`src/rtl/decode_cycle_pkg.sv`:
```
// Shared definitions for the decode stage: opcodes, instruction field positions,
// the ID/EX record layout and the bubble value loaded on flush/hazard/reset.
package decode_cycle_pkg;

    localparam int DW   = 16;
    localparam int NREG = 16;
    localparam int AW   = 4;

    localparam logic [3:0] OP_ADD  = 4'h0;
    localparam logic [3:0] OP_SUB  = 4'h1;
    localparam logic [3:0] OP_AND  = 4'h2;
    localparam logic [3:0] OP_OR   = 4'h3;
    localparam logic [3:0] OP_ADDI = 4'h4;
    localparam logic [3:0] OP_LW   = 4'h5;
    localparam logic [3:0] OP_SW   = 4'h6;
    localparam logic [3:0] OP_BEQ  = 4'h7;
    localparam logic [3:0] OP_LUI  = 4'h8;
    localparam logic [3:0] OP_JAL  = 4'h9;
    localparam logic [3:0] NOP_OP  = 4'hF;

    localparam int OP_HI = 15;
    localparam int OP_LO = 12;
    localparam int F2_HI = 11;
    localparam int F2_LO = 8;
    localparam int F1_HI = 7;
    localparam int F1_LO = 4;
    localparam int F0_HI = 3;
    localparam int F0_LO = 0;

    typedef struct packed {
        logic regwrite;
        logic memread;
        logic memwrite;
        logic alusrc;
        logic branch;
        logic jump;
    } ctrl_t;

    typedef struct packed {
        logic          valid;
        logic [DW-1:0] pc;
        logic [3:0]    op;
        logic [AW-1:0] rd;
        logic [AW-1:0] rs1;
        logic [AW-1:0] rs2;
        logic [DW-1:0] a;
        logic [DW-1:0] b;
        logic [DW-1:0] imm;
        ctrl_t         ctrl;
    } idex_t;

    localparam idex_t IDEX_BUBBLE = '{valid: 1'b0, pc: '0, op: NOP_OP, rd: '0,
                                      rs1: '0, rs2: '0, a: '0, b: '0, imm: '0,
                                      ctrl: '0};

    function automatic logic [DW-1:0] sext4(input logic [3:0] f);
        return {{(DW-4){f[3]}}, f};
    endfunction

endpackage

```
`src/rtl/decode_cycle_if.sv`:
```
// Fetch/execute/writeback facing signals of the decode stage, bundled as one interface.
interface decode_cycle_if;
    import decode_cycle_pkg::*;

    logic [DW-1:0] ir;
    logic [DW-1:0] currpc;
    logic          if_valid;
    logic          stall;
    logic          flush;
    logic          ex_memread;
    logic [AW-1:0] ex_rd;
    logic          wb_we;
    logic [AW-1:0] wb_addr;
    logic [DW-1:0] wb_data;

    logic          hazard;
    logic          id_valid;
    logic [DW-1:0] id_pc;
    logic [3:0]    id_op;
    logic [AW-1:0] id_rd;
    logic [AW-1:0] id_rs1;
    logic [AW-1:0] id_rs2;
    logic [DW-1:0] id_a;
    logic [DW-1:0] id_b;
    logic [DW-1:0] id_imm;
    logic          id_regwrite;
    logic          id_memread;
    logic          id_memwrite;
    logic          id_alusrc;
    logic          id_branch;
    logic          id_jump;

    modport master (
        output ir, currpc, if_valid, stall, flush, ex_memread, ex_rd,
               wb_we, wb_addr, wb_data,
        input  hazard, id_valid, id_pc, id_op, id_rd, id_rs1, id_rs2, id_a, id_b,
               id_imm, id_regwrite, id_memread, id_memwrite, id_alusrc,
               id_branch, id_jump
    );

    modport slave (
        input  ir, currpc, if_valid, stall, flush, ex_memread, ex_rd,
               wb_we, wb_addr, wb_data,
        output hazard, id_valid, id_pc, id_op, id_rd, id_rs1, id_rs2, id_a, id_b,
               id_imm, id_regwrite, id_memread, id_memwrite, id_alusrc,
               id_branch, id_jump
    );

endinterface

```
`src/rtl/decode_cycle_reg_file.sv`:
```
// 2-read 1-write register file with r0 hardwired to zero and write-through
// so a read of the register being written this cycle sees the new value.
module reg_file_component
    import decode_cycle_pkg::*;
(
    input  logic          clk,
    input  logic          rst,
    input  logic [AW-1:0] raddr1,
    input  logic [AW-1:0] raddr2,
    output logic [DW-1:0] rdata1,
    output logic [DW-1:0] rdata2,
    input  logic          we,
    input  logic [AW-1:0] waddr,
    input  logic [DW-1:0] wdata
);

    logic [DW-1:0] regs [NREG];
    logic          wr_en;

    assign wr_en = we && (waddr != '0);

    always_ff @(posedge clk or posedge rst) begin
        if (rst) begin
            for (int i = 0; i < NREG; i++) regs[i] <= '0;
        end else if (wr_en) begin
            regs[waddr] <= wdata;
        end
    end

    always_comb begin
        rdata1 = regs[raddr1];
        if (raddr1 == '0)                     rdata1 = '0;
        else if (wr_en && waddr == raddr1)    rdata1 = wdata;
        rdata2 = regs[raddr2];
        if (raddr2 == '0)                     rdata2 = '0;
        else if (wr_en && waddr == raddr2)    rdata2 = wdata;
    end

endmodule

```
`src/rtl/decode_cycle.sv`:
```
// Decode stage: decodes the fetched word, reads operands, detects load-use hazards
// and registers the result into the ID/EX boundary.
module decode_cycle
    import decode_cycle_pkg::*;
(
    input logic           clk,
    input logic           rst,
    decode_cycle_if.slave bus
);

    idex_t         dec;
    idex_t         load;
    idex_t         idex;
    logic          uses_rs2;
    logic          hazard_raw;
    logic [DW-1:0] rdata1;
    logic [DW-1:0] rdata2;
    logic [3:0]    f2;
    logic [3:0]    f1;
    logic [3:0]    f0;

    assign f2 = bus.ir[F2_HI:F2_LO];
    assign f1 = bus.ir[F1_HI:F1_LO];
    assign f0 = bus.ir[F0_HI:F0_LO];

    // Unused register indices stay 0 so they never match a load destination.
    always_comb begin
        dec      = IDEX_BUBBLE;
        dec.pc   = bus.currpc;
        uses_rs2 = 1'b0;
        case (bus.ir[OP_HI:OP_LO])
            OP_ADD, OP_SUB, OP_AND, OP_OR: begin
                dec.op = bus.ir[OP_HI:OP_LO];
                dec.rd = f2;
                dec.rs1 = f1;
                dec.rs2 = f0;
                uses_rs2 = 1'b1;
                dec.ctrl.regwrite = 1'b1;
            end
            OP_ADDI, OP_LW: begin
                dec.op = bus.ir[OP_HI:OP_LO];
                dec.rd = f2;
                dec.rs1 = f1;
                dec.imm = sext4(f0);
                dec.ctrl.regwrite = 1'b1;
                dec.ctrl.alusrc = 1'b1;
                dec.ctrl.memread = (bus.ir[OP_HI:OP_LO] == OP_LW);
            end
            OP_SW: begin
                dec.op = OP_SW;
                dec.rs1 = f1;
                dec.rs2 = f2;
                uses_rs2 = 1'b1;
                dec.imm = sext4(f0);
                dec.ctrl.memwrite = 1'b1;
                dec.ctrl.alusrc = 1'b1;
            end
            OP_BEQ: begin
                dec.op = OP_BEQ;
                dec.rs1 = f2;
                dec.rs2 = f1;
                uses_rs2 = 1'b1;
                dec.imm = sext4(f0);
                dec.ctrl.branch = 1'b1;
            end
            OP_LUI: begin
                dec.op = OP_LUI;
                dec.rd = f2;
                dec.imm = {bus.ir[F1_HI:F0_LO], 8'h00};
                dec.ctrl.regwrite = 1'b1;
                dec.ctrl.alusrc = 1'b1;
            end
            OP_JAL: begin
                dec.op = OP_JAL;
                dec.rd = f2;
                dec.imm = sext4(f0);
                dec.ctrl.regwrite = 1'b1;
                dec.ctrl.jump = 1'b1;
            end
            default: begin
                dec.op = NOP_OP;
            end
        endcase
    end

    reg_file_component u_regs (
        .clk    (clk),
        .rst    (rst),
        .raddr1 (dec.rs1),
        .raddr2 (dec.rs2),
        .rdata1 (rdata1),
        .rdata2 (rdata2),
        .we     (bus.wb_we),
        .waddr  (bus.wb_addr),
        .wdata  (bus.wb_data)
    );

    always_comb begin
        load       = dec;
        load.a     = rdata1;
        load.b     = rdata2;
        load.valid = bus.if_valid;
        if (!bus.if_valid) load.ctrl = '0;
    end

    assign hazard_raw = bus.if_valid && bus.ex_memread && (bus.ex_rd != '0) &&
                        ((bus.ex_rd == dec.rs1) || (uses_rs2 && (bus.ex_rd == dec.rs2)));
    assign bus.hazard = hazard_raw && !rst;

    // Priority: flush, then stall (hold), then hazard bubble, then normal load.
    always_ff @(posedge clk or posedge rst) begin
        if (rst)             idex <= IDEX_BUBBLE;
        else if (bus.flush)  idex <= IDEX_BUBBLE;
        else if (bus.stall)  idex <= idex;
        else if (hazard_raw) idex <= IDEX_BUBBLE;
        else                 idex <= load;
    end

    assign bus.id_valid    = idex.valid;
    assign bus.id_pc       = idex.pc;
    assign bus.id_op       = idex.op;
    assign bus.id_rd       = idex.rd;
    assign bus.id_rs1      = idex.rs1;
    assign bus.id_rs2      = idex.rs2;
    assign bus.id_a        = idex.a;
    assign bus.id_b        = idex.b;
    assign bus.id_imm      = idex.imm;
    assign bus.id_regwrite = idex.ctrl.regwrite;
    assign bus.id_memread  = idex.ctrl.memread;
    assign bus.id_memwrite = idex.ctrl.memwrite;
    assign bus.id_alusrc   = idex.ctrl.alusrc;
    assign bus.id_branch   = idex.ctrl.branch;
    assign bus.id_jump     = idex.ctrl.jump;

endmodule
```
`src/flat_wrapper.sv`:
```
// flat-port wrapper written by rule: the top's interface ports become plain ports
module decode_cycle_flat import decode_cycle_pkg::*;
  (clk, rst, bus_ir, bus_currpc, bus_if_valid, bus_stall, bus_flush, bus_ex_memread, bus_ex_rd, bus_wb_we, bus_wb_addr, bus_wb_data, bus_hazard, bus_id_valid, bus_id_pc, bus_id_op, bus_id_rd, bus_id_rs1, bus_id_rs2, bus_id_a, bus_id_b, bus_id_imm, bus_id_regwrite, bus_id_memread, bus_id_memwrite, bus_id_alusrc, bus_id_branch, bus_id_jump);
  decode_cycle_if bus_i ();
  input logic clk;
  input logic rst;
  input wire logic [$bits(bus_i.ir)-1:0] bus_ir;
  input wire logic [$bits(bus_i.currpc)-1:0] bus_currpc;
  input wire logic [$bits(bus_i.if_valid)-1:0] bus_if_valid;
  input wire logic [$bits(bus_i.stall)-1:0] bus_stall;
  input wire logic [$bits(bus_i.flush)-1:0] bus_flush;
  input wire logic [$bits(bus_i.ex_memread)-1:0] bus_ex_memread;
  input wire logic [$bits(bus_i.ex_rd)-1:0] bus_ex_rd;
  input wire logic [$bits(bus_i.wb_we)-1:0] bus_wb_we;
  input wire logic [$bits(bus_i.wb_addr)-1:0] bus_wb_addr;
  input wire logic [$bits(bus_i.wb_data)-1:0] bus_wb_data;
  output wire logic [$bits(bus_i.hazard)-1:0] bus_hazard;
  output wire logic [$bits(bus_i.id_valid)-1:0] bus_id_valid;
  output wire logic [$bits(bus_i.id_pc)-1:0] bus_id_pc;
  output wire logic [$bits(bus_i.id_op)-1:0] bus_id_op;
  output wire logic [$bits(bus_i.id_rd)-1:0] bus_id_rd;
  output wire logic [$bits(bus_i.id_rs1)-1:0] bus_id_rs1;
  output wire logic [$bits(bus_i.id_rs2)-1:0] bus_id_rs2;
  output wire logic [$bits(bus_i.id_a)-1:0] bus_id_a;
  output wire logic [$bits(bus_i.id_b)-1:0] bus_id_b;
  output wire logic [$bits(bus_i.id_imm)-1:0] bus_id_imm;
  output wire logic [$bits(bus_i.id_regwrite)-1:0] bus_id_regwrite;
  output wire logic [$bits(bus_i.id_memread)-1:0] bus_id_memread;
  output wire logic [$bits(bus_i.id_memwrite)-1:0] bus_id_memwrite;
  output wire logic [$bits(bus_i.id_alusrc)-1:0] bus_id_alusrc;
  output wire logic [$bits(bus_i.id_branch)-1:0] bus_id_branch;
  output wire logic [$bits(bus_i.id_jump)-1:0] bus_id_jump;
  assign bus_i.ir = bus_ir;
  assign bus_i.currpc = bus_currpc;
  assign bus_i.if_valid = bus_if_valid;
  assign bus_i.stall = bus_stall;
  assign bus_i.flush = bus_flush;
  assign bus_i.ex_memread = bus_ex_memread;
  assign bus_i.ex_rd = bus_ex_rd;
  assign bus_i.wb_we = bus_wb_we;
  assign bus_i.wb_addr = bus_wb_addr;
  assign bus_i.wb_data = bus_wb_data;
  assign bus_hazard = bus_i.hazard;
  assign bus_id_valid = bus_i.id_valid;
  assign bus_id_pc = bus_i.id_pc;
  assign bus_id_op = bus_i.id_op;
  assign bus_id_rd = bus_i.id_rd;
  assign bus_id_rs1 = bus_i.id_rs1;
  assign bus_id_rs2 = bus_i.id_rs2;
  assign bus_id_a = bus_i.id_a;
  assign bus_id_b = bus_i.id_b;
  assign bus_id_imm = bus_i.id_imm;
  assign bus_id_regwrite = bus_i.id_regwrite;
  assign bus_id_memread = bus_i.id_memread;
  assign bus_id_memwrite = bus_i.id_memwrite;
  assign bus_id_alusrc = bus_i.id_alusrc;
  assign bus_id_branch = bus_i.id_branch;
  assign bus_id_jump = bus_i.id_jump;
  decode_cycle u_core (.clk(clk), .rst(rst), .bus(bus_i));
endmodule
```
`config.mk`:
```
export PLATFORM = ihp-sg13g2
export DESIGN_NAME = decode_cycle_flat
export DESIGN_NICKNAME = d
export VERILOG_FILES = /design/src/rtl/decode_cycle_pkg.sv /design/src/rtl/decode_cycle_if.sv /design/src/rtl/decode_cycle_reg_file.sv /design/src/rtl/decode_cycle.sv /design/src/flat_wrapper.sv
export SDC_FILE = /design/constraint.sdc
export NUM_CORES = 1
export LEC_CHECK = 0
export BUFFER_PORTS_ARGS = -buffer_cell sg13g2_buf_4
export CAP_MARGIN = 20
export CORE_ASPECT_RATIO = 0.8
export CORE_MARGIN = 18
export CORE_UTILIZATION = 65
export DETAILED_ROUTE_END_ITERATION = 12
export PLACE_DENSITY = 0.9
export SYNTH_ARGS = -nofsm -noshare
export SYNTH_HDL_FRONTEND = slang
export SYNTH_SLANG_ARGS = --single-unit
```
`constraint.sdc`:
```
create_clock -name clk -period 11.3 [get_ports clk]
set_input_delay 2.825 -clock clk [delete_from_list [all_inputs] [get_ports clk]]
set_output_delay 2.825 -clock clk [all_outputs]
set_load 0.01 [all_outputs]
```
==> reports/metrics.cfg, run 1 <==
[layout]
multi_input_area_um2 = 14300
area_growth_syn_to_layout_pct = 13.1
finish.net_count = 1905
diodes = 0
n_fill_cell = 1745
drive_above_1_share_pct = 11.9
seqCellArea_um2 = 15800
final_core_util_pct = 74.6

[sta]
drv_slew = 0
max_freq_ghz = 0.137
tns_ps = 0
rsz0062_at_grt = no
tightest_slew_ps = 1130
drv_fanout = 0
post-route-period-util_pct = 64.7
hold_viol = 0
finalSetupViolCount = 0
finalCriticalPeriod_ps = 7310
maxSlewHeadroom_pct = 55.1
skew_ps = 6.57

[critical_path]
required_ps = 8480
reg2reg_from = u_core.u_regs.regs[85]
critPathCaptureType = output port
reg2reg_depth = 6
path_cells = buf_4 > buf_1 > buf_1 > inv_1 > a22oi_1 > xnor2_1 > nor3_2 > a22oi_1 > nor2_1 > buf_4
r2r_slack_ps = 10010
r2r_end = u_core.bus.id_a[5]
cp-start-kind = input pin
slowest_stage = a22oi_1
crit_arrival_ps = 4490
worstSetupPathType = in2out
path_max_fanout = 8
slowest_delay_ps = 380

[worst_hold_path]
min_delay_worst_endpoint = u_core.bus.id_a[2]
min_from = u_core.bus.id_a[2]
hold_class = reg2reg
hold_path_depth = 2

[route]
first_pass_iters = 5
routed-wl-metal4_um = 8180
wl_per_cell_um = 43.4
wirelength_um = 80300
viasPerCell = 8.08
dr.first_iter.drc_count = 1430
wirelength_metal2_um = 36400
ant_nets = 0
drc = 0
vias = 14936
wl_metal3_um = 35100
routed.top_layer = Metal5

[global_routing]
grt_first_pass_wirelength_um = 118000
grtUsageTotal_pct = 15.4
grt_pass1_vias = 14577
antenna_found_initial = 0
grt-ovfl-total = 0
grt_max_degree = 9

[logic_synthesis]
synth_top_area_share_pct = 49.1
netlist_area_um2 = 32300
syn_area_per_cell_um2 = 19.9
ys.flop_type = dfrbpq_1
synth_cell_type_count = 37
syn_inst = 1617
synth_top_cell_by_area = dfrbpq_1
ys_ff_latch = 323
synth_nets = 1680
ys_top_cells_by_area = dfrbpq_1, mux2_1, mux4_1, nand2_1, o21ai_1
synth.yosys.seq_area_share_pct = 49.1
yosys_warnings = 1

[clock_tree]
cts-hold-fix-buffers = 0
cts_inserted_buffers = 50
htreeDepth = 3
clk_latency_ps = 320
postCtsSetupBuffers = 0
cts_tree = done
cts.clk_slew.worst_paths_ps = 30
cts_resized = 0
clock_path_buffers = 3
root_buffer = buf_8
cts.sinks = 323

[floorplan]
taps = 0
pin_count = 151
die_w_um = 285
core_area_um2 = 48900
start_util_pct = 66.0
row_count = 52
die_y_um = 235
die_area_um2 = 67100

[outcome]
outcome = finished clean

[placement]
dpl.hpwl_um = 57200
port_buffers = 150
place.gp.congestion = 0.515

[power]
fin_total_pwr_mw = 3.43
leakagePower_nw = 1110
vdd_drop_max_uv = 1690
p_per_area_nw_per_um2 = 94.0

[job]
maxCapViolCount = 0

## critical path, delay by kind of cell
| family | cells | cell delay, ps |
|---|---|---|
| buffers and inverters | 5 | 650 |
| AO/OA/AOI/OAI | 2 | 570 |
| XOR/XNOR | 1 | 170 |
| AND/OR/NAND/NOR | 2 | 260 |
## power by group
group	internal, mW	switching [mW]	total, mW
sequential	1.82	0.117	1.93
combinational	0.250	0.207	0.458
clock	0.685	0.353	1.04
## cell usage in the layout, fill, tap and decap left out, types with 45 or more instances in the layout
cell and count:
a21oi_1 45, buf_16 49, buf_1 218, nor2_1 55, mux2_1 385, nand2_1 131, a22oi_1 73, buf_4 150
dfrbpq_1 323, o21ai_1 88, nand3_1 56
## synthesized netlist by cell type, types with 34 or more instances
cell type and number:
mux2_1 385, dfrbpq_1 323, nand2_1 131, buf_1 96, o21ai_1 88, a22oi_1 73
buf_2 59, nand3_1 56, nor2_1 55, a21oi_1 45, inv_1 36, and2_1 34
## routing by layer
layer   track usage (%)  vias up
Metal3             24.1     1151
Metal5            0.272        -
Metal4             1.78       56
Metal1                -     6511
Metal2             37.3     7218
## cell families after synthesis
group,synth area share [%]
buffers and inverters,6.74
AO/OA/AOI/OAI,7.86
flip-flops,49.1
XOR/XNOR,0.315
AND/OR/NAND/NOR,10.6
multiplexers,25.4
## state kept, by name, summed over array words and instances, names as in the netlist, 4 cells and up
signal	cells
u_core.bus.id_a	16
u_core.bus.id_pc	16
u_core.bus.id_b	16
u_core.bus.id_rs1	4
u_core.bus.id_imm	12
u_core.bus.id_rs2	4
u_core.u_regs.regs	240
u_core.bus.id_rd	4
u_core.bus.id_op	4
## worst max-delay path by stage
stage / from / to / slack (ps) / cells past startpoint
floorplan: rst / u_core.bus.id_a[0] / 2820 / 1
global placement: bus_ir[15] / bus_hazard / 4220 / 10
detailed placement: bus_ir[15] / bus_hazard / 4100 / 10
CTS: bus_ir[15] / bus_hazard / 4060 / 10
global route: bus_ir[15] / bus_hazard / 3860 / 10
finish: bus_ir[15] / bus_hazard / 3990 / 10
## metrics by stage
| step | cells | hold WS (ps) | cell area (um^2) | setup WS [ps] |
|---|---|---|---|---|
| floorplan | 1617 | 262 | 32300 | 2820 |
| detailed placement | 1790 | 279 | 34000 | 4100 |
| finish | 1848 | 284 | 36500 | 3990 |
| global route | 1848 | 294 | 36500 | 3860 |
| CTS | 1848 | 287 | 36500 | 4060 |
| global placement | 1790 | 272 | 34000 | 4220 |
## cell type report
class / instances / share of cell area, %
Clock buffer: 58 / 6.68
Sequential cell: 323 / 43.4
Inverter: 36 / 0.537
Timing Repair Buffer: 368 / 10.3
Multi-Input combinational cell: 1063 / 39.1
Power figures use the tool's default switching activity.
==> run 2, diff against run 1 <==
- CORE_UTILIZATION: 65 -> 54
- PLACE_DENSITY: 0.9 -> 0.8
- clock period: 11.3 -> 6.4 ns (I/O delays scaled with it)
==> reports/metrics.cfg, run 2 (synthesis gave the netlist of run 1 again) <==
[global_routing]
top_usage_layer = Metal2
grtUsagemetal4_pct = 0.417  ; -1.4 points
antenna_found_initial = 0  ; unchanged
grt_pass1_vias = 14168  ; -2.8%
grt_max_degree = 9  ; unchanged
grt-ovfl-total = 0  ; unchanged
grtUsageTotal_pct = 12.1  ; -3.4 points
gr-usage-metal2_pct = 26.8  ; -10 points
grt_first_pass_wirelength_um = 110000  ; -6.8%
use_metal3_pct = 21.1  ; -2.9 points

[worst_hold_path]
hold_class = reg2reg
min_from = u_core.bus.id_op[2]

[floorplan]
die_w_um = 309  ; +8.5%
die_area_um2 = 78700  ; +17%
core_area_um2 = 58700  ; +20%
die_y_um = 255  ; +8.2%
start_util_pct = 54.9  ; -11 points
pin_count = 151  ; unchanged
taps = 0  ; unchanged
row_count = 57  ; +9.6%

[critical_path]
required_ps = 4800  ; -3680 ps
slowest_delay_ps = 360  ; -20 ps
reg2reg_from = u_core.u_regs.regs[95]
worstSetupStartpoint = bus_ir[13]
cp-start-kind = input pin
critPathCaptureType = output port
path_cells = buf_4 > buf_1 > nand3_1 > a22oi_1 > xnor2_1 > nor3_2 > a22oi_1 > nor2_1 > buf_4
crit_arrival_ps = 3080  ; -1410 ps
path_delay_family = compound AO/OA/AOI/OAI gates
slowest_stage = a22oi_1
path_max_fanout = 7  ; -1
worstSetupPathType = in2out
cp_num_buf_inv = 3  ; -2

[placement]
port_buffers = 150  ; unchanged
dpl.hpwl_um = 56900  ; -0.38%
dp_cells = 1789  ; -0.056%
pre_cts_ws_ps = 1780  ; -2320 ps
place.gp.congestion = 0.521  ; +1.0%
dpl_cell_area_um2 = 34000  ; about the same

[sta]
skew_ps = 12.9  ; +6.33 ps
drv_slew = 0  ; unchanged
tightest_slew_ps = 830  ; -295 ps
tns_ps = 0  ; unchanged
hold_slack_ps = 281  ; -2.93 ps
finalCriticalPeriod_ps = 4680
drv_fanout = 0  ; unchanged
hold_viol = 0  ; unchanged
fin_ws_ps = 1720  ; -2270 ps
maxSlewHeadroom_pct = 66.9  ; +12 points
post-route-period-util_pct = 73.1
rsz0062_at_grt = no
finalSetupViolCount = 0  ; unchanged
max_freq_ghz = 0.214

[power]
internal_power_mw = 4.86  ; +77%
p_per_area_nw_per_um2 = 165  ; +75%
fin_total_pwr_mw = 6.02  ; +75%
leakagePower_nw = 1690  ; +52%
switching_share_pct = 19.2  ; -0.51 points
seqPwrFrac_pct = 56.6  ; +0.2 points
clkPwrFrac_pct = 30.4  ; about the same
pwr-share-comb_pct = 13.0  ; -0.3 points
vdd_drop_max_uv = 5590  ; +230%
p_sw_mw = 1.16  ; +71%

[route]
vias = 13738  ; -8.0%
dr.first_iter.drc_count = 1141  ; -20%
wirelength_um = 74200  ; -7.5%
wl_metal3_um = 35600  ; +1.3%
wl_per_cell_um = 40.2  ; -7.5%
first_pass_iters = 5  ; unchanged
viasPerCell = 7.44  ; -8.0%
drc = 0  ; unchanged
wirelength_metal2_um = 34600  ; -4.7%
ant_nets = 0  ; unchanged
routed-wl-metal4_um = 3410  ; -58%

[clock_tree]
cts_tree = done
cts_inserted_buffers = 50  ; unchanged
clk_latency_ps = 330  ; about the same
root_buffer = buf_8
clock_path_buffers = 3  ; unchanged
htreeDepth = 3  ; unchanged
postCtsSetupBuffers = 0  ; unchanged
cts.clk_slew.worst_paths_ps = 30  ; about the same
cts_resized = 0  ; unchanged
cts-hold-fix-buffers = 0  ; unchanged
cts.sinks = 323  ; unchanged

[layout]
n_fill_cell = 2706  ; +55%
largest_reg_flops = 240  ; unchanged
drive_above_1_share_pct = 11.9  ; +0.061 points
final_cell_mix = mux2_1, dfrbpq_1, buf_1
area_growth_syn_to_layout_pct = 13.0  ; about the same
layoutNonFillerInstCount = 1847  ; -0.054%
final_core_util_pct = 62.1  ; -13 points
finish.net_count = 1904  ; -0.052%
top_register = u_core.u_regs.regs
stdcell_area_um2 = 36500  ; about the same
diodes = 0  ; unchanged
layout_commonest_cell = mux2_1

[job]
maxCapViolCount = 0  ; unchanged

[outcome]
outcome = finished clean

-- run 2: cell types whose count changed in the layout (fill, tap and decap cells not counted) --
cell and change:
inv_2 +1, buf_1 -1, inv_1 -1
-- run 2: path summary, 6_finish.rpt --
path / endpoint / slack, ps / cells after the start
setup / recovery: bus_hazard / 1720 / 9
hold / removal: u_core.bus.id_op[2] / 280 / 2
setup reg to reg: u_core.bus.id_a[15] / 5090 / 6
hold reg to reg: u_core.bus.id_op[2] / 280 / 2
max in group asynchronous: u_core.u_regs.regs[116] / 3530 / 8
min in group asynchronous: u_core.bus.id_alusrc / 1490 / 2
-- run 2: final cells by class --
cell class	count	area (um^2)	area share, %
inverter	36	198	0.542
timing repair buffer	367	3750	10.3
multi-input combinational	1063	14300	39.1
clock buffer	58	2430	6.68
sequential	323	15800	43.4
-- run 2: per-layer routing --
layer	part of all wire [%]	vias up
Metal5	0.78	-
Metal4	4.6	33
Metal3	48	568
Metal2	47	6651
Metal1	-	6486
-- run 2: worst reg2reg max path, stage delays in order (launching register included) --
cell and delay, ps:
dfrbpq_1 190, mux2_1 120, a22oi_1 100, nand3_1 140, nor4_1 350, a21o_1 220
o21ai_1 60
-- run 2: power by group through the flow --
stage	Clock (mW)	Sequential (mW)	Combinational, mW
4_1_cts	1.82	3.40	0.772
2_1_floorplan	0	3.37	0.578
3_3_place_gp	0	3.40	0.743
5_1_grt	1.89	3.43	0.837
6_report	1.83	3.41	0.785
3_5_place_dp	0	3.41	0.764
